<file path="src/rtl/motoro3_line_step_scheduler.sv">
// motoro3_line_step_scheduler
// Sequences the line-calculation datapath. It walks lcStep through one
// electrical round of STEP_NUM steps and holds each step for slLen PWM
// periods of plLen clocks each. The m3r_* configuration registers are
// shadowed, so a new PWM length takes effect only at a round boundary.
//
// Ports:
//   clk, rst         system clock, synchronous active-high reset
//   start, stop      start pulse (honoured only when idle) / stop pulse
//                    (the current round finishes, then the block idles)
//   m3r_pwmLenWant   requested PWM length from the register file
//   m3r_pwmMinMask   minimum-pulse mask from the register file
//   plLen, slLen     PWM period length and PWM periods per step from the
//                    calculators, valid SETTLE_CYC clocks after their inputs move
//   lcStep           current step index to the calculators
//   pwmLenUsed       shadowed m3r_pwmLenWant
//   pwmMinMaskUsed   shadowed m3r_pwmMinMask
//   pwmStrobe        one-clock pulse at the start of every PWM period
//   stepStrobe       one-clock pulse on the first RUN clock of every step
//   roundDone        one-clock pulse on the final RUN clock of a round
//   busy             high whenever the block is not idle
//   lenErr           sticky flag: a sampled plLen or slLen was zero
module motoro3_line_step_scheduler #(
  parameter int unsigned STEP_NUM   = 12,
  parameter int unsigned SETTLE_CYC = 2
) (
  input  logic        clk,
  input  logic        rst,
  input  logic        start,
  input  logic        stop,
  input  logic [11:0] m3r_pwmLenWant,
  input  logic [11:0] m3r_pwmMinMask,
  input  logic [15:0] plLen,
  input  logic [15:0] slLen,
  output logic [3:0]  lcStep,
  output logic [11:0] pwmLenUsed,
  output logic [11:0] pwmMinMaskUsed,
  output logic        pwmStrobe,
  output logic        stepStrobe,
  output logic        roundDone,
  output logic        busy,
  output logic        lenErr
);

  localparam int unsigned STEP_W = 4;
  localparam int unsigned LEN_W  = 16;
  localparam int unsigned CFG_W  = 12;
  localparam int unsigned SET_W  = 4;

  localparam logic [STEP_W-1:0] LAST_STEP   = STEP_W'(STEP_NUM - 1);
  localparam logic [SET_W-1:0]  SETTLE_LAST = SET_W'(SETTLE_CYC - 1);

  localparam logic [1:0] S_IDLE   = 2'd0;
  localparam logic [1:0] S_LOAD   = 2'd1;
  localparam logic [1:0] S_SETTLE = 2'd2;
  localparam logic [1:0] S_RUN    = 2'd3;

  logic [1:0]        state,      state_nxt;
  logic [SET_W-1:0]  settle_cnt, settle_cnt_nxt;
  logic [LEN_W-1:0]  pwm_cnt,    pwm_cnt_nxt;
  logic [LEN_W-1:0]  sl_cnt,     sl_cnt_nxt;
  logic [LEN_W-1:0]  pl_q,       pl_q_nxt;
  logic [LEN_W-1:0]  sl_q,       sl_q_nxt;
  logic              stopping,   stopping_nxt;

  logic [STEP_W-1:0] lc_step_nxt;
  logic [CFG_W-1:0]  len_used_nxt;
  logic [CFG_W-1:0]  mask_used_nxt;
  logic              len_err_nxt;
  logic              pwm_strobe_nxt;
  logic              step_strobe_nxt;
  logic              round_done_nxt;
  logic              busy_nxt;

  logic              period_end;
  logic              step_end;

  // Terminal counts of the running PWM period and of the step.
  assign period_end = (pwm_cnt == (pl_q - LEN_W'(1)));
  assign step_end   = period_end && (sl_cnt == (sl_q - LEN_W'(1)));

  // Next-state and next-output logic.
  always_comb begin
    state_nxt      = state;
    settle_cnt_nxt = settle_cnt;
    pwm_cnt_nxt    = pwm_cnt;
    sl_cnt_nxt     = sl_cnt;
    pl_q_nxt       = pl_q;
    sl_q_nxt       = sl_q;
    stopping_nxt   = stopping;
    lc_step_nxt    = lcStep;
    len_used_nxt   = pwmLenUsed;
    mask_used_nxt  = pwmMinMaskUsed;
    len_err_nxt    = lenErr;

    // A stop while busy is remembered until the round boundary.
    if ((state != S_IDLE) && stop) begin
      stopping_nxt = 1'b1;
    end

    case (state)
      S_IDLE: begin
        // start wins over a simultaneous stop, which still limits us to one round.
        if (start) begin
          state_nxt    = S_LOAD;
          len_err_nxt  = 1'b0;
          stopping_nxt = stop;
        end
      end

      S_LOAD: begin
        len_used_nxt   = m3r_pwmLenWant;
        mask_used_nxt  = m3r_pwmMinMask;
        lc_step_nxt    = '0;
        settle_cnt_nxt = '0;
        state_nxt      = S_SETTLE;
      end

      S_SETTLE: begin
        if (settle_cnt == SETTLE_LAST) begin
          // Freeze lengths for the whole step; zero is forced to 1 to keep counting sane.
          pl_q_nxt = (plLen == '0) ? LEN_W'(1) : plLen;
          sl_q_nxt = (slLen == '0) ? LEN_W'(1) : slLen;
          if ((plLen == '0) || (slLen == '0)) begin
            len_err_nxt = 1'b1;
          end
          pwm_cnt_nxt = '0;
          sl_cnt_nxt  = '0;
          state_nxt   = S_RUN;
        end else begin
          settle_cnt_nxt = settle_cnt + SET_W'(1);
        end
      end

      S_RUN: begin
        if (period_end) begin
          pwm_cnt_nxt = '0;
          if (step_end) begin
            sl_cnt_nxt = '0;
            if (lcStep != LAST_STEP) begin
              lc_step_nxt    = lcStep + STEP_W'(1);
              settle_cnt_nxt = '0;
              state_nxt      = S_SETTLE;
            end else if (stopping || stop) begin
              lc_step_nxt  = '0;
              stopping_nxt = 1'b0;
              state_nxt    = S_IDLE;
            end else begin
              state_nxt = S_LOAD;
            end
          end else begin
            sl_cnt_nxt = sl_cnt + LEN_W'(1);
          end
        end else begin
          pwm_cnt_nxt = pwm_cnt + LEN_W'(1);
        end
      end

      default: begin
        state_nxt = S_IDLE;
      end
    endcase

    // Strobes are computed from the upcoming clock so they line up with it once registered.
    pwm_strobe_nxt  = (state_nxt == S_RUN) && (pwm_cnt_nxt == '0);
    step_strobe_nxt = (state_nxt == S_RUN) && (state != S_RUN);
    round_done_nxt  = (state_nxt == S_RUN) &&
                      (lc_step_nxt == LAST_STEP) &&
                      (pwm_cnt_nxt == (pl_q_nxt - LEN_W'(1))) &&
                      (sl_cnt_nxt == (sl_q_nxt - LEN_W'(1)));
    busy_nxt        = (state_nxt != S_IDLE);
  end

  // State, counter and output registers.
  always_ff @(posedge clk) begin
    if (rst) begin
      state          <= S_IDLE;
      settle_cnt     <= '0;
      pwm_cnt        <= '0;
      sl_cnt         <= '0;
      pl_q           <= '0;
      sl_q           <= '0;
      stopping       <= 1'b0;
      lcStep         <= '0;
      pwmLenUsed     <= '0;
      pwmMinMaskUsed <= '0;
      pwmStrobe      <= 1'b0;
      stepStrobe     <= 1'b0;
      roundDone      <= 1'b0;
      busy           <= 1'b0;
      lenErr         <= 1'b0;
    end else begin
      state          <= state_nxt;
      settle_cnt     <= settle_cnt_nxt;
      pwm_cnt        <= pwm_cnt_nxt;
      sl_cnt         <= sl_cnt_nxt;
      pl_q           <= pl_q_nxt;
      sl_q           <= sl_q_nxt;
      stopping       <= stopping_nxt;
      lcStep         <= lc_step_nxt;
      pwmLenUsed     <= len_used_nxt;
      pwmMinMaskUsed <= mask_used_nxt;
      pwmStrobe      <= pwm_strobe_nxt;
      stepStrobe     <= step_strobe_nxt;
      roundDone      <= round_done_nxt;
      busy           <= busy_nxt;
      lenErr         <= len_err_nxt;
    end
  end

endmodule
</file>
<file path="config.mk">
export PLATFORM = asap7
export DESIGN_NAME = motoro3_line_step_scheduler
export DESIGN_NICKNAME = d
export VERILOG_FILES = /design/src/rtl/motoro3_line_step_scheduler.sv
export SDC_FILE = /design/constraint.sdc
export NUM_CORES = 1
export LEC_CHECK = 0
export ABC_AREA = 1
export BUFFER_PORTS_ARGS = -buffer_cell BUFx3_ASAP7_75t_R
export CAP_MARGIN = 0
export CORE_MARGIN = 1
export CORE_UTILIZATION = 55
export CORNER = WC
export DETAILED_ROUTE_END_ITERATION = 16
export GPL_ROUTABILITY_DRIVEN = 0
export PLACE_DENSITY = 0.76
export SETUP_SLACK_MARGIN = 40.0
export SYNTH_ARGS = -nofsm -noshare
export SYNTH_HDL_FRONTEND = slang
export SYNTH_SLANG_ARGS = --single-unit
</file>
<file path="constraint.sdc">
# times in ps, capacitances in fF
create_clock -name clk -period 1390 [get_ports clk]
set_input_delay 139 -clock clk [delete_from_list [all_inputs] [get_ports clk]]
set_output_delay 139 -clock clk [all_outputs]
set_load 10 [all_outputs]
</file>
<file path="asap7_excerpts/config.mk">
# From asap7/config.mk (excerpt)
# The design's config.mk overrides what is set with ?=.
export DONT_USE_CELLS          = *x1p*_ASAP7* *xp*_ASAP7*
export DONT_USE_CELLS          += SDF* ICG*
export MIN_ROUTING_LAYER       ?= M2
export MIN_CLK_ROUTING_LAYER   ?= M4
export MAX_ROUTING_LAYER       ?= M7
</file>
<file path="asap7_excerpts/tech.lef">
# From asap7/lef/asap7_tech_1x_201209.lef (excerpt)
LAYER M1
  TYPE ROUTING ;
  DIRECTION VERTICAL ;
  PITCH 0.036 ;
  WIDTH 0.018 ;
END M1
LAYER M2
  TYPE ROUTING ;
  DIRECTION HORIZONTAL ;
  WIDTH 0.018 ;
  PITCH 0.045 0.036 ;
END M2
LAYER M3
  TYPE ROUTING ;
  DIRECTION VERTICAL ;
  PITCH 0.036 ;
  WIDTH 0.018 ;
END M3
LAYER M4
  TYPE ROUTING ;
  DIRECTION HORIZONTAL ;
  PITCH 0.048 ;
  WIDTH 0.024 ;
END M4
LAYER M5
  TYPE ROUTING ;
  DIRECTION VERTICAL ;
  PITCH 0.048 ;
  WIDTH 0.024 ;
END M5
LAYER M6
  TYPE ROUTING ;
  DIRECTION HORIZONTAL ;
  PITCH 0.064 ;
  WIDTH 0.032 ;
END M6
LAYER M7
  TYPE ROUTING ;
  DIRECTION VERTICAL ;
  PITCH 0.064 ;
  WIDTH 0.032 ;
  TYPE ROUTING ;
  DIRECTION VERTICAL ;
END M7
# From asap7/lef/asap7sc7p5t_28_R_1x_220121a.lef (excerpt)
SITE asap7sc7p5t
  CLASS CORE ;
  SIZE 0.054 BY 0.270 ;
END asap7sc7p5t
</file>
<file path="asap7_excerpts/setRC.tcl">
# From asap7/setRC.tcl (excerpt)
# Resistance in kohm and capacitance in fF, per um of wire. Final timing uses extracted values instead.
set_layer_rc -layer M2 -resistance 4.62311E-02 -capacitance 1.84542E-01
set_layer_rc -layer M3 -resistance 3.63251E-02 -capacitance 1.53955E-01
set_layer_rc -layer M4 -resistance 2.03083E-02 -capacitance 1.89434E-01
set_layer_rc -layer M5 -resistance 1.93005E-02 -capacitance 1.71593E-01
set_layer_rc -layer M6 -resistance 1.18619E-02 -capacitance 1.76146E-01
set_layer_rc -layer M7 -resistance 1.25311E-02 -capacitance 1.47030E-01
set_wire_rc -signal -resistance 3.23151E-02 -capacitance 1.73323E-01
set_wire_rc -clock -resistance 5.13971E-02 -capacitance 1.44549E-01
</file>
<file path="asap7_excerpts/cells.lib">
/* Excerpt of the cell library that the flow read, with its values unchanged. Cells: for some kinds
   of gate, the type with the most total area after synthesis of run 1. It also covers part of the
   worst setup path after synthesis of run 1. Some of that path's arcs have their delay table, in
   full. Further tables are examples, with their first few index points only. Units and nominal
   conditions, the same in each file, are given once. Everything else is left out. */
/* asap7/lib/NLDM/asap7sc7p5t_OA_RVT_SS_nldm_211120.lib.gz */
library (asap7sc7p5t_OA_RVT_SS_nldm_211120) {
  delay_model : table_lookup;
  capacitive_load_unit (1,ff);
  leakage_power_unit : "1pW";
  time_unit : "1ps";
  voltage_unit : "1V";
  input_threshold_pct_fall : 50;
  input_threshold_pct_rise : 50;
  nom_temperature : 100;
  nom_voltage : 0.63;
  output_threshold_pct_fall : 50;
  output_threshold_pct_rise : 50;
  slew_lower_threshold_pct_fall : 10;
  slew_lower_threshold_pct_rise : 10;
  slew_upper_threshold_pct_fall : 90;
  slew_upper_threshold_pct_rise : 90;
  operating_conditions (PVT_0P63V_100C) {
    process : 1;
    temperature : 100;
    voltage : 0.63;
  }
  lu_table_template (delay_template_7x7_x1) {
    variable_1 : input_net_transition;
    variable_2 : total_output_net_capacitance;
  }
  cell (OAI21x1_ASAP7_75t_R) {
    area : 0.11664;
    pin (Y) {
      direction : output;
      function : "(!A1 * !A2) + (!B)";
      timing () {
        related_pin : "A1";
        timing_sense : negative_unate;
        timing_type : combinational;
        cell_rise (delay_template_7x7_x1) {
          index_1 ("5, 10, 20, 40, 80, 160, 320");
          index_2 ("0.72, 1.44, 2.88, 5.76, 11.52, 23.04, 46.08");
          values ( \
            "15.1121, 19.7883, 28.9971, 47.2945, 83.7666, 156.639, 302.286", \
            "16.5229, 21.1769, 30.4519, 48.7132, 85.1922, 158.079, 303.734", \
            "19.5484, 24.2141, 33.5061, 51.8059, 88.3018, 161.168, 306.681", \
            "24.8917, 30.4295, 39.6214, 58.0573, 94.6198, 167.424, 312.977", \
            "31.8561, 39.0261, 51.4414, 71.398, 107.616, 180.421, 324.972", \
            "40.9658, 50.5657, 66.8712, 93.0214, 134.208, 206.731, 351.596", \
            "53.2179, 65.57, 86.8311, 121.583, 175.307, 259.489, 403.246" \
          );
        }
      }
    }
    pin (A1) {
      direction : input;
      capacitance : 1.02824;
    }
    pin (A2) {
      direction : input;
      capacitance : 0.874367;
    }
    pin (B) {
      direction : input;
      capacitance : 1.16756;
    }
  }
}
/* asap7/lib/NLDM/asap7sc7p5t_SEQ_RVT_SS_nldm_220123.lib */
library (asap7sc7p5t_SEQ_RVT_SS_nldm_220123) {
  power_lut_template (passive_power_template_7x1) {
    variable_1 : input_transition_time;
  }
  cell (DFFHQNx1_ASAP7_75t_R) {
    area : 0.2916;
    leakage_power () {
      value : 3148.24;
    }
    pin (QN) {
      direction : output;
      function : "IQN";
    }
    pin (CLK) {
      direction : input;
      capacitance : 0.446638;
      internal_power () {
        when : "(!D * !QN)";
        fall_power (passive_power_template_7x1) {
          index_1 ("5, 10");
          values ( \
            "0.451302, 0.449199" \
          );
        }
      }
    }
    pin (D) {
      direction : input;
      capacitance : 0.524726;
    }
    ff (IQN,IQNN) {
      clocked_on : "CLK";
      next_state : "!D";
    }
  }
}
/* asap7/lib/NLDM/asap7sc7p5t_SIMPLE_RVT_SS_nldm_211120.lib.gz */
library (asap7sc7p5t_SIMPLE_RVT_SS_nldm_211120) {
  lu_table_template (delay_template_7x7_x1) {
    variable_1 : input_net_transition;
    variable_2 : total_output_net_capacitance;
  }
  cell (AND2x2_ASAP7_75t_R) {
    area : 0.08748;
    pin (Y) {
      direction : output;
      function : "(A * B)";
      timing () {
        related_pin : "B";
        timing_sense : positive_unate;
        timing_type : combinational;
        cell_rise (delay_template_7x7_x1) {
          index_1 ("5, 10, 20, 40, 80, 160, 320");
          index_2 ("1.44, 2.88, 5.76, 11.52, 23.04, 46.08, 92.16");
          values ( \
            "27.9971, 33.6814, 43.6938, 62.556, 99.6417, 173.513, 321.044", \
            "29.6422, 35.3243, 45.3045, 64.2141, 101.282, 175.126, 322.664", \
            "32.8624, 38.5289, 48.544, 67.4141, 104.511, 178.392, 325.949", \
            "39.1545, 44.7979, 54.791, 73.6516, 110.788, 184.788, 332.309", \
            "48.3686, 54.1786, 64.3634, 83.3068, 120.4, 194.307, 341.884", \
            "61.0362, 67.081, 77.093, 96.362, 133.583, 207.427, 354.98", \
            "77.367, 84.0879, 94.6544, 113.627, 150.68, 225.064, 372.528" \
          );
        }
      }
    }
    pin (A) {
      direction : input;
      capacitance : 0.447496;
    }
    pin (B) {
      direction : input;
      capacitance : 0.490388;
    }
  }
  cell (NAND2x1_ASAP7_75t_R) {
    area : 0.08748;
    leakage_power () {
      value : 1019.9;
    }
    pin (Y) {
      direction : output;
      function : "(!A) + (!B)";
    }
    pin (A) {
      direction : input;
      capacitance : 0.924899;
    }
    pin (B) {
      direction : input;
      capacitance : 0.924444;
    }
  }
  cell (NOR2x1_ASAP7_75t_R) {
    area : 0.08748;
    leakage_power () {
      value : 1352.53;
    }
    pin (Y) {
      direction : output;
      function : "(!A * !B)";
    }
    pin (A) {
      direction : input;
      capacitance : 0.940205;
    }
    pin (B) {
      direction : input;
      capacitance : 0.955654;
    }
  }
  cell (NOR3x1_ASAP7_75t_R) {
    area : 0.16038;
    pin (Y) {
      direction : output;
      function : "(!A * !B * !C)";
      timing () {
        related_pin : "B";
        timing_sense : negative_unate;
        timing_type : combinational;
        cell_fall (delay_template_7x7_x1) {
          index_1 ("5, 10, 20, 40, 80, 160, 320");
          index_2 ("0.72, 1.44, 2.88, 5.76, 11.52, 23.04, 46.08");
          values ( \
            "14.367, 18.0384, 25.2198, 39.2766, 67.3111, 123.048, 234.597", \
            "15.9995, 19.7316, 26.9154, 40.9856, 68.9479, 124.771, 236.282", \
            "19.6017, 23.2629, 30.4807, 44.7168, 72.6991, 128.522, 239.86", \
            "26.3265, 30.6084, 38.2149, 52.3979, 80.2559, 136.139, 247.342", \
            "36.0938, 42.0527, 51.9829, 67.6754, 95.5569, 151.123, 262.358", \
            "50.4826, 58.5274, 71.9754, 93.5565, 126.854, 182.256, 293.29", \
            "72.2316, 83.1161, 101.362, 131.093, 176.276, 244.768, 356.81" \
          );
        }
      }
    }
    pin (A) {
      direction : input;
      capacitance : 1.23665;
    }
    pin (B) {
      direction : input;
      capacitance : 1.19875;
    }
    pin (C) {
      direction : input;
      capacitance : 1.15363;
    }
  }
}
</file>
* Cells and area after synthesis of run 1, for the excerpt's cell types *
cells by type
  library cell      number  area (µm²)
  DFFHQNx1          104     30.326
  NAND2x1           196     17.146
  NOR2x1            173     15.134
  OAI21x1           81      9.448
  AND2x2            81      7.086
  NOR3x1            23      3.689
  other types (31)  579     57.401
  all cells         1237    140.230

* Slew, load and delay along the worst setup path after synthesis of run 1 *
OpenSTA, ideal clock, no wires.

start of the path
  kind = reg-to-reg
  clock arrival at the launching flip-flop = 0.0 ps

arc by arc
  library cell  arc        edge in and out  slew at the input (ps)  fanout  output load (fF)  arc delay (ps)
  DFFHQNx1      CLK to QN  rise to fall     0.0                     5       6.32              110.6
  NAND2x2       A to Y     fall to rise     86.8                    3       2.78              44.6
  NOR2x1        A to Y     rise to fall     49.2                    6       5.93              54.3
  NAND2x2       B to Y     fall to rise     70.4                    3       3.95              41.8
  NOR3x1        B to Y     rise to fall     48.6                    3       2.94              41.5
  OAI21x1       A1 to Y    fall to rise     49.2                    3       3.45              46.0
  NAND2x2       A to Y     rise to fall     65.6                    1       1.81              22.5
  NOR2x2        A to Y     fall to rise     28.0                    2       2.81              24.5
  NAND3x1       B to Y     rise to fall     29.9                    2       1.76              22.9
  OAI21x1       A2 to Y    fall to rise     30.6                    9       8.32              70.0
  AND3x1        A to Y     rise to rise     127.5                   3       1.56              65.9
  AND2x2        B to Y     rise to rise     34.3                    4       2.49              41.5
  AND3x1        A to Y     rise to rise     26.0                    2       1.74              46.1
  XOR2x2        A to Y     rise to fall     34.0                    1       0.95              45.7
  NOR2x1        B to Y     fall to rise     16.7                    1       0.52              14.2

at the end point
  data arrival time = 692.1 ps
  data required time = 1360.7 ps
  path slack = 668.6 ps

==> results of run 1 <==
## final timing paths
check / from / to / slack, ps / cells past startpoint
setup / recovery: state[0] / roundDone / 426 / 17
hold / removal: m3r_pwmMinMask[9] / pwmMinMaskUsed[9] / 76 / 2
setup reg to reg: state[0] / roundDone / 426 / 17
hold reg to reg: lenErr / lenErr / 88 / 1
## metal layers
metal	routed length, µm	GRT usage, %	part of all wire (%)	vias up
M1	-	-	-	3927
M2	1150	26.5	41	5108
M3	1310	21.0	47	479
M4	280	2.73	10	44
M5	37	1.60	1.3	0
M6	0	0	0	0
M7	0	0	0	-
## worst max-delay path, stage by stage (launching register included)
cell,delay [ps]
DFFHQNx1,144
INVx4,36
NOR2x2,48
INVx1,36
NOR2x2,75
BUFx2,138
NAND2x1,39
OAI21x1,30
NOR3x1,62
NAND3x2,50
NOR3x2,48
NAND2x1,36
XOR2x2,48
XOR2x2,52
OAI21x1,19
NOR2x1,20
NAND3x1,20
NOR2x1,18
## layout by cell type (no fill, tap or decap), types with 2 or more instances in the layout
master and instances:
AND2x2 81, AND3x1 30, AND4x1 6, AO21x1 33, AO32x1 2, AOI21x1 47
AOI22x1 4, BUFx2 3, BUFx3 93, BUFx4 9, CKINVDCx5p33 2, DFFHQNx1 104
INVx1 174, INVx2 2, INVx3 2, INVx5 3, NAND2x1 196, NAND2x2 10
NAND3x1 37, NAND3x2 3, NOR2x1 173, NOR2x2 7, NOR3x1 23, OA211x2 26
OA21x2 21, OAI21x1 81, OR2x2 5, OR3x1 2, OR4x1 3, XNOR2x2 17
XOR2x1 2, XOR2x2 79
## through the flow
step	area, µm²	setup slack (ps)	power, mW	hold WS, ps
CTS	149	435	0.194	72.7
floorplan	140	669	0.149	84.8
finish	149	426	0.194	76.3
detailed placement	147	443	0.158	90.3
global route	149	382	0.200	66.3
global placement	147	462	0.157	88.5
## cells by family (layout without fill, tap and decap cells)
family,Yosys count,after routing,share of synthesized area (%)
buffers and inverters,240,290,9.30
and+or+nand+nor,578,578,40.6
xor gates and xnor gates,98,98,11.2
DFF,104,104,21.6
AOI/OAI and AO/OA,217,217,17.3
## sequential cells by signal, indices dropped and copies added (netlist names), 2 cells and up
signal and cells:
pwmMinMaskUsed 12, settle_cnt 4, lcStep 4, pl_q 16, sl_q 16, state 2, pwmLenUsed 12, sl_cnt 16
pwm_cnt 16
## final cells by class
cell class                      instances  area (µm²)
Clock inverter                          7        1.34
Clock buffer                            9       0.919
Tap cell                              116        3.38
Fill cell                            1355         100
Multi-Input combinational cell        893        96.9
Inverter                              178        7.89
Sequential cell                       104        30.3
Timing Repair Buffer                   96        8.35
## report_power, final
| part | internal [mW] | switching (mW) | total (mW) |
|---|---|---|---|
| clock | 0.0122 | 0.0267 | 0.0389 |
| sequential | 0.0731 | 0.00263 | 0.0760 |
| combinational | 0.0332 | 0.0438 | 0.0787 |
| total | 0.119 | 0.0731 | 0.194 |
==> results.sh, run 1 <==
export IMPL_status="complete, no violations"
export IMPL_pwr_density_cell_nw_per_um2=1300
export IMPL_dr_pass1_iters=3
export IMPL_post_route_util_pct=59.8
export IMPL_synth_top_area_share_pct=21.6
export IMPL_cts_hold_buf=0
export IMPL_cp_start_kind="register"
export IMPL_cp_arrival_ps=1045
export IMPL_antenna_cells=0
export IMPL_yosysSeqAreaShare_pct=21.6
export IMPL_nNetsFinal=1342
export IMPL_wl_mm=2.77
export IMPL_vias=9558
export IMPL_wire_per_inst_um=1.98
export IMPL_skew_ps=8.18
export IMPL_cts_setup_buffers=0
export IMPL_yosysMostFrequentCell="NAND2x1"
export IMPL_cts_tree="built"
export IMPL_cts_reportedPaths_clkPinSlew_ps=52
export IMPL_fin_cells=1403
export IMPL_period_share_pct=69.4
export IMPL_grt_pass1_wl_mm=4.45
export IMPL_ys_seq_elements=104
export IMPL_worstPathMaxFanout=33
export IMPL_dp_cells=1387
export IMPL_drv_cap=0
export IMPL_htreeDepth=3
export IMPL_clockBufferDepth=2
export IMPL_die_h_um=18.0
export IMPL_die_area_um2=323
export IMPL_ios=93
export IMPL_syn_area_um2=140
export IMPL_setup_viol=0
export IMPL_clock_latency_ps=102
export IMPL_vias_per_cell=6.81
export IMPL_synth_cells=1237
export IMPL_worst_pin_slew_ps=244
export IMPL_hold_class="input port to register"
export IMPL_rsz0062_at_grt="no"
export IMPL_peakVddDrop_uv=563
export IMPL_area_growth_pct=6.32
export IMPL_synth_flop_cell="DFFHQNx1"
export IMPL_cp_end_kind="register"
export IMPL_grt_max_degree=52
export IMPL_crit_required_ps=1471
export IMPL_placement_io_buffers=92
export IMPL_fp_coreArea_um2=249
export IMPL_hold_viol_final=0
export IMPL_rows=58
export IMPL_grt_util_all_layers_pct=10.7
export IMPL_dieWidth_um=18.0
export IMPL_drc=0
export IMPL_dp_hpwl_mm=2.31
export IMPL_postRouteAntennaNets=0
export IMPL_max_clock_freq_ghz=1.04
export IMPL_maxSlewHeadroom_pct=23.8
export IMPL_synth_top_area_cell="DFFHQNx1"
export IMPL_start_util_pct=56.2
export IMPL_grt_overflow=0
export IMPL_synth_fp_nets=1297
export IMPL_drt_iter0_drc=166
export IMPL_syn_area_per_cell_um2=0.113
export IMPL_layout_drive_gt1_share_pct=28.5
export IMPL_clockRootBuffer="BUFx4"
export IMPL_slew_viol_final=0
export IMPL_clkSinkCount=104
export IMPL_synth_top_cells_by_count="NAND2x1 (196), INVx1 (175), NOR2x1 (173)"
export IMPL_finalSetupTns_ps=0
export IMPL_synth_area_top_cells="DFFHQNx1 (22%), NAND2x1 (12%), NOR2x1 (11%)"
export IMPL_cts_buffers=9
export IMPL_ys_warn_count=1
export IMPL_first_global_vias=8922
export IMPL_synth_distinct_cells=37
export IMPL_finalCriticalPeriod_ps=964
export IMPL_crit_type="register to register"
export IMPL_ctsResizeCount=0
export IMPL_async_flop_share_pct=0
export IMPL_p_leak_nw=2000
Note: power is estimated with default switching activity, not from simulation.
==> run 2, diff against run 1 <==
--- a/config.mk
+++ b/config.mk
@@ -5,7 +5,7 @@
 export SDC_FILE = /design/constraint.sdc
 export NUM_CORES = 1
 export LEC_CHECK = 0
-export ABC_AREA = 1
+export ABC_AREA = 0
 export BUFFER_PORTS_ARGS = -buffer_cell BUFx3_ASAP7_75t_R
 export CAP_MARGIN = 0
 export CORE_MARGIN = 1
@@ -13,7 +13,7 @@
 export CORNER = WC
 export DETAILED_ROUTE_END_ITERATION = 16
 export GPL_ROUTABILITY_DRIVEN = 0
-export PLACE_DENSITY = 0.76
+export PLACE_DENSITY = 0.8
 export SETUP_SLACK_MARGIN = 40.0
 export SYNTH_ARGS = -nofsm -noshare
 export SYNTH_HDL_FRONTEND = slang
==> constraint.sdc (replaced) <==
# times in ps, capacitances in fF
create_clock -name clk -period 775 [get_ports clk]
set_input_delay 77.5 -clock clk [delete_from_list [all_inputs] [get_ports clk]]
set_output_delay 77.5 -clock clk [all_outputs]
set_load 10 [all_outputs]
==> results.sh, run 2 <==
export IMPL_status="finished, violations left"
export IMPL_violations="setup timing"
export IMPL_synth_flop_cell="DFFHQNx1"
export IMPL_grt_overflow=0
export IMPL_async_flop_share_pct=0
export IMPL_hold_class="input port to register"
export IMPL_period_share_pct=105
export IMPL_fillCellCount=1065
export IMPL_vias=9527
export IMPL_peakVddDrop_uv=921
export IMPL_vias_per_cell=7.32
export IMPL_yosysSeqAreaShare_pct=26.1
export IMPL_dieWidth_um=16.5
export IMPL_clkSinkCount=104
export IMPL_total_power_uw=331
export IMPL_clockRootBuffer="BUFx4"
export IMPL_cts_tree="built"
export IMPL_pwr_density_cell_nw_per_um2=2360
export IMPL_cts_reportedPaths_clkPinSlew_ps=52
export IMPL_hold_ws_ps=14.2
export IMPL_design_area_um2=140
export IMPL_place_area_um2=137
export IMPL_cp_end_kind="register"
export IMPL_multi_input_area_um2=76.4
export IMPL_fp_coreArea_um2=207
export IMPL_finalCriticalPeriod_ps=811
export IMPL_layout_drive_gt1_share_pct=47.7
export IMPL_crit_required_ps=857
export IMPL_seq_area_um2=30.3
export IMPL_synth_top_cells_by_count="DFFHQNx1 (104), NOR2x1 (91), AO21x1 (85)"
export IMPL_synth_area_top_cells="DFFHQNx1 (26%), XNOR2x2 (9.4%), NOR2x1 (6.8%)"
export IMPL_grt_util_all_layers_pct=11.7
export IMPL_dp_cells=1277
export IMPL_wl_mm=2.71
export IMPL_ys_seq_elements=104
export IMPL_clockBufferDepth=2
export IMPL_antenna_cells=0
export IMPL_dp_slack_ps=-55.1
export IMPL_first_global_vias=8789
export IMPL_synth_top_area_share_pct=26.1
export IMPL_grt_max_degree=50
export IMPL_grt_pass1_wl_mm=4.22
export IMPL_crit_type="register to register"
export IMPL_worst_slack_ps=-36.5
export IMPL_p_leak_nw=2210
export IMPL_post_route_util_pct=67.8
export IMPL_worst_pin_slew_ps=243
export IMPL_hold_viol_final=0
export IMPL_syn_area_um2=116
export IMPL_cp_slowest_stage_delay_ps=94
export IMPL_cts_hold_buf=0
export IMPL_layout_common_cells="BUFx2 (175), BUFx3 (116), DFFHQNx1 (103), NOR2x1 (91), AO21x1 (84)"
export IMPL_worstPathMaxFanout=7
export IMPL_drc=0
export IMPL_cp_arrival_ps=894
export IMPL_skew_ps=8.61
export IMPL_rows=53
export IMPL_postRouteAntennaNets=0
export IMPL_synth_top_area_cell="DFFHQNx1"
export IMPL_synth_distinct_cells=40
export IMPL_fin_cells=1302
export IMPL_setup_viol=1
export IMPL_max_clock_freq_ghz=1.23
export IMPL_drt_iter0_drc=212
export IMPL_clock_latency_ps=103
export IMPL_finalSetupTns_ps=-36.5
export IMPL_crit_chain="AND5x2 > AND4x2 > BUFx3 > AO21x1 > AND5x2 > AND4x2 > BUFx3 > BUFx3 > OA31x2 > OA22x2 > XNOR2x2 > AND2x2 > AND5x1 > AND5x1 > AND5x2"
export IMPL_maxSlewHeadroom_pct=24.1
export IMPL_placement_io_buffers=92
export IMPL_dr_pass1_iters=4
export IMPL_dp_hpwl_mm=2.18
export IMPL_syn_area_per_cell_um2=0.122
export IMPL_synth_fp_nets=1015
export IMPL_cp_start_kind="register"
export IMPL_rsz0062_at_grt="yes"
export IMPL_htreeDepth=3
export IMPL_ios=93
export IMPL_die_area_um2=273
export IMPL_nNetsFinal=1251
export IMPL_cp_slowest_cell="DFFHQNx1"
export IMPL_synth_cells=955
export IMPL_yosysMostFrequentCell="DFFHQNx1"
export IMPL_wire_per_inst_um=2.08
export IMPL_die_h_um=16.5
export IMPL_start_util_pct=56.1
export IMPL_cts_buffers=9
export IMPL_layout_commonest_cell="BUFx2"
export IMPL_slew_viol_final=0
export IMPL_area_growth_pct=20.8
export IMPL_drv_cap=0
export IMPL_ys_warn_count=1
run 2: changes by cell type after synthesis, sizes merged, moves of 52 or more:
cell	change
AO21	+52
INV	-94
NAND2	-158
NOR2	-89
OAI21	-68
XNOR2	+52
run 2: path summary, 6_finish.rpt:
path	startpoint	end	slack [ps]	depth (start not counted)
worst max-delay path	pl_q[3]	roundDone	-36	15
worst min-delay path	m3r_pwmLenWant[11]	pwmLenUsed[11]	14	2
worst max register to register	pl_q[3]	roundDone	-36	15
worst min register to register	stopping	stopping	104	2
run 2: routing by layer:
metal	up-vias	wire length (µm)	share of wire, %	GRT usage (%)
M6	0	0	0	0
M7	-	0	0	0
M3	561	1370	51	25.0
M2	5107	970	36	25.5
M4	76	286	11	3.08
M1	3781	-	-	-
M5	2	83	3.1	3.25
run 2: final cells by class:
cell class	count	area share, %
Tap cell	106	2.20
Sequential cell	104	21.6
Clock inverter	7	0.862
Clock buffer	9	0.654
Multi-Input combinational cell	688	54.4
Timing Repair Buffer	304	17.7
Inverter	84	2.63
run 2: kinds of logic (layout without fill, tap and decap cells):
family / count (synthesis) / after routing / share of synthesized area, %
compound gates: 222 / 222 / 21.4
simple gates: 364 / 365 / 30.1
flops: 104 / 104 / 26.1
xor+xnor: 101 / 101 / 14.0
buf+inv: 164 / 404 / 8.49
run 2: critical path: cells and delay by family (launching register included):
family	cells	cell delay, ps
buf+inv	3	98
flops	1	94
simple gates	8	462
compound gates	3	101
xor+xnor	1	35
run 2: power by group:
part           internal, mW  total (mW)  switching (mW)
registers             0.132       0.134         0.00192
clock network        0.0221      0.0708          0.0487
logic                0.0650       0.126          0.0593
total                 0.219       0.331           0.110
run 2: what timing repair did:
action,in CTS,in global routing
endpoints found under the setup margin,5,6
setup buffers,8,0
pin swaps,8,0
cloned,1,0
resized for setup,17,1
==> run 3, diff against run 2 <==
--- a/config.mk
+++ b/config.mk
@@ -13,7 +13,7 @@
 export CORNER = WC
 export DETAILED_ROUTE_END_ITERATION = 16
 export GPL_ROUTABILITY_DRIVEN = 0
-export PLACE_DENSITY = 0.8
+export PLACE_DENSITY = 0.77
 export SETUP_SLACK_MARGIN = 40.0
 export SYNTH_ARGS = -nofsm -noshare
 export SYNTH_HDL_FRONTEND = slang
==> constraint.sdc (replaced) <==
# times in ps, capacitances in fF
create_clock -name clk -period 980 [get_ports clk]
set_input_delay 98 -clock clk [delete_from_list [all_inputs] [get_ports clk]]
set_output_delay 98 -clock clk [all_outputs]
set_load 10 [all_outputs]
==> results.sh, run 3 (synthesized netlist as in run 2, its figures left out) <==
export IMPL_clockBufferDepth=2
export IMPL_dp_slack_ps=49.1
export IMPL_critPathBufInv=0
export IMPL_cp_slowest_cell="DFFHQNx1"
export IMPL_layout_drive_gt1_share_pct=37.7
export IMPL_setup_viol=0
export IMPL_crit_type="register to register"
export IMPL_pwr_density_cell_nw_per_um2=2180
export IMPL_clockRootBuffer="BUFx4"
export IMPL_rsz0062_at_grt="no"
export IMPL_antenna_cells=0
export IMPL_clock_latency_ps=103
export IMPL_cts_buffers=9
export IMPL_cts_setup_buffers=0
export IMPL_worst_slack_ps=63.1
export IMPL_maxSlewHeadroom_pct=22.1
export IMPL_cp_slowest_stage_delay_ps=121
export IMPL_rows=53
export IMPL_die_area_um2=273
export IMPL_start_util_pct=56.1
export IMPL_cp_common_cell="OR4x1"
export IMPL_clkSinkCount=104
export IMPL_fp_coreArea_um2=207
export IMPL_cp_end_kind="register"
export IMPL_worstPathMaxFanout=7
export IMPL_max_clock_freq_ghz=1.09
export IMPL_worst_pin_slew_ps=249
export IMPL_finalCriticalPeriod_ps=917
export IMPL_drc=0
export IMPL_vias=8765
export IMPL_crit_chain="OR5x1 > OR4x1 > OR4x1 > OR4x1 > OR5x1 > OA211x2 > XNOR2x2 > AND2x2 > AND5x1 > AND5x1 > AND5x2"
export IMPL_cp_arrival_ps=996
export IMPL_finalSetupTns_ps=0
export IMPL_area_growth_pct=8.54
export IMPL_cp_start_kind="register"
export IMPL_dieWidth_um=16.5
export IMPL_postRouteAntennaNets=0
export IMPL_grt_max_degree=49
export IMPL_path_delay_family="simple AND/OR/NAND/NOR gates"
export IMPL_route_m3_wl_mm=1.26
export IMPL_layout_commonest_cell="DFFHQNx1"
export IMPL_ios=93
export IMPL_nNetsFinal=1065
export IMPL_die_h_um=16.5
export IMPL_wire_per_inst_um=2.28
export IMPL_grt_overflow=0
export IMPL_placement_io_buffers=92
export IMPL_hold_ws_ps=33.9
export IMPL_drv_cap=0
export IMPL_grt_pass1_wl_mm=3.94
export IMPL_cts_reportedPaths_clkPinSlew_ps=52
export IMPL_fillCellCount=1106
export IMPL_m2_length_um=986
export IMPL_hold_class="input port to register"
export IMPL_period_share_pct=93.6
export IMPL_drt_iter0_drc=167
export IMPL_cts_tree="built"
export IMPL_hold_viol_final=0
export IMPL_vias_per_cell=7.85
export IMPL_status="complete, no violations"
export IMPL_peakVddDrop_uv=818
export IMPL_p_leak_nw=1870
export IMPL_reg2reg_setup_slack_ps=63
export IMPL_crit_required_ps=1059
export IMPL_htreeDepth=3
export IMPL_wl_mm=2.55
export IMPL_layout_common_cells="DFFHQNx1 (103), BUFx3 (95), NOR2x1 (91), AO21x1 (84), INVx1 (83)"
export IMPL_slew_viol_final=0
export IMPL_dp_hpwl_mm=1.97
export IMPL_skew_ps=9.16
export IMPL_dr_pass1_iters=4
export IMPL_grt_util_all_layers_pct=11.0
export IMPL_first_global_vias=7873
export IMPL_wl_m4_um=253
[run 3: changes by cell type in the layout (fill, tap and decap cells not counted), moves of 2 or more]
cell          previous run  this run
AND4x2                   6         2
BUFx3                  116        95
AND4x1                  27        31
CKINVDCx6p67             2         0
BUFx2                  175        23
BUFx6f                  13         0
BUFx24                   0         3
[run 3: repair_timing]
action / CTS / global route
gates resized for setup: 0 / 2
hold buffers: 0 / 0
setup endpoints to repair: 0 / 1
[run 3: layout make-up]
type | instances | area [µm²] | share of cell area [%]
Timing Repair Buffer | 118 | 9.99 | 7.92
Multi-Input combinational cell | 688 | 76.2 | 60.4
Sequential cell | 104 | 30.3 | 24.1
Tap cell | 106 | 3.09 | 2.45
Inverter | 84 | 3.69 | 2.92
Clock buffer | 12 | 2.23 | 1.77
Clock inverter | 4 | 0.612 | 0.485
[run 3: through the flow]
stage / total power, mW / area [µm²] / utilization, % / std cells
6_report: 0.275 / 126 / 60.9 / 1116
5_1_grt: 0.281 / 126 / 60.9 / 1116
4_1_cts: 0.274 / 126 / 60.8 / 1115
3_5_place_dp: 0.202 / 123 / 59.5 / 1099
3_3_place_gp: 0.202 / 123 / 59.5 / 1099
2_1_floorplan: 0.189 / 116 / - / 955
[run 3: path summary, 6_finish.rpt]
check	from	endpoint	depth (start not counted)
worst max-delay path	pwm_cnt[2]	roundDone	11
worst min-delay path	m3r_pwmMinMask[1]	pwmMinMaskUsed[1]	2
worst min register to register	lenErr	lenErr	2
worst max register to register	pwm_cnt[2]	roundDone	11
[run 3: worst reg2reg max path: cells and delay by family, from the launching register on]
family	cells	stage delay, ps
compound gates	1	66
flops	1	121
xor+xnor	1	50
simple gates	9	658
[run 3: report_power, final]
group	internal (mW)	switching [mW]	total, mW
Clock	0.0392	0.0371	0.0764
Sequential	0.104	0.00225	0.107
Combinational	0.0457	0.0445	0.0917
Total	0.189	0.0838	0.275
[run 3: metal layers]
metal	up-vias	global-route usage [%]	part of all wire, %
M3	521	22.7	49
M7	-	0	0
M5	0	2.11	1.9
M6	0	0	0
M1	3409	-	-
M4	49	3.05	9.9
M2	4786	25.4	39
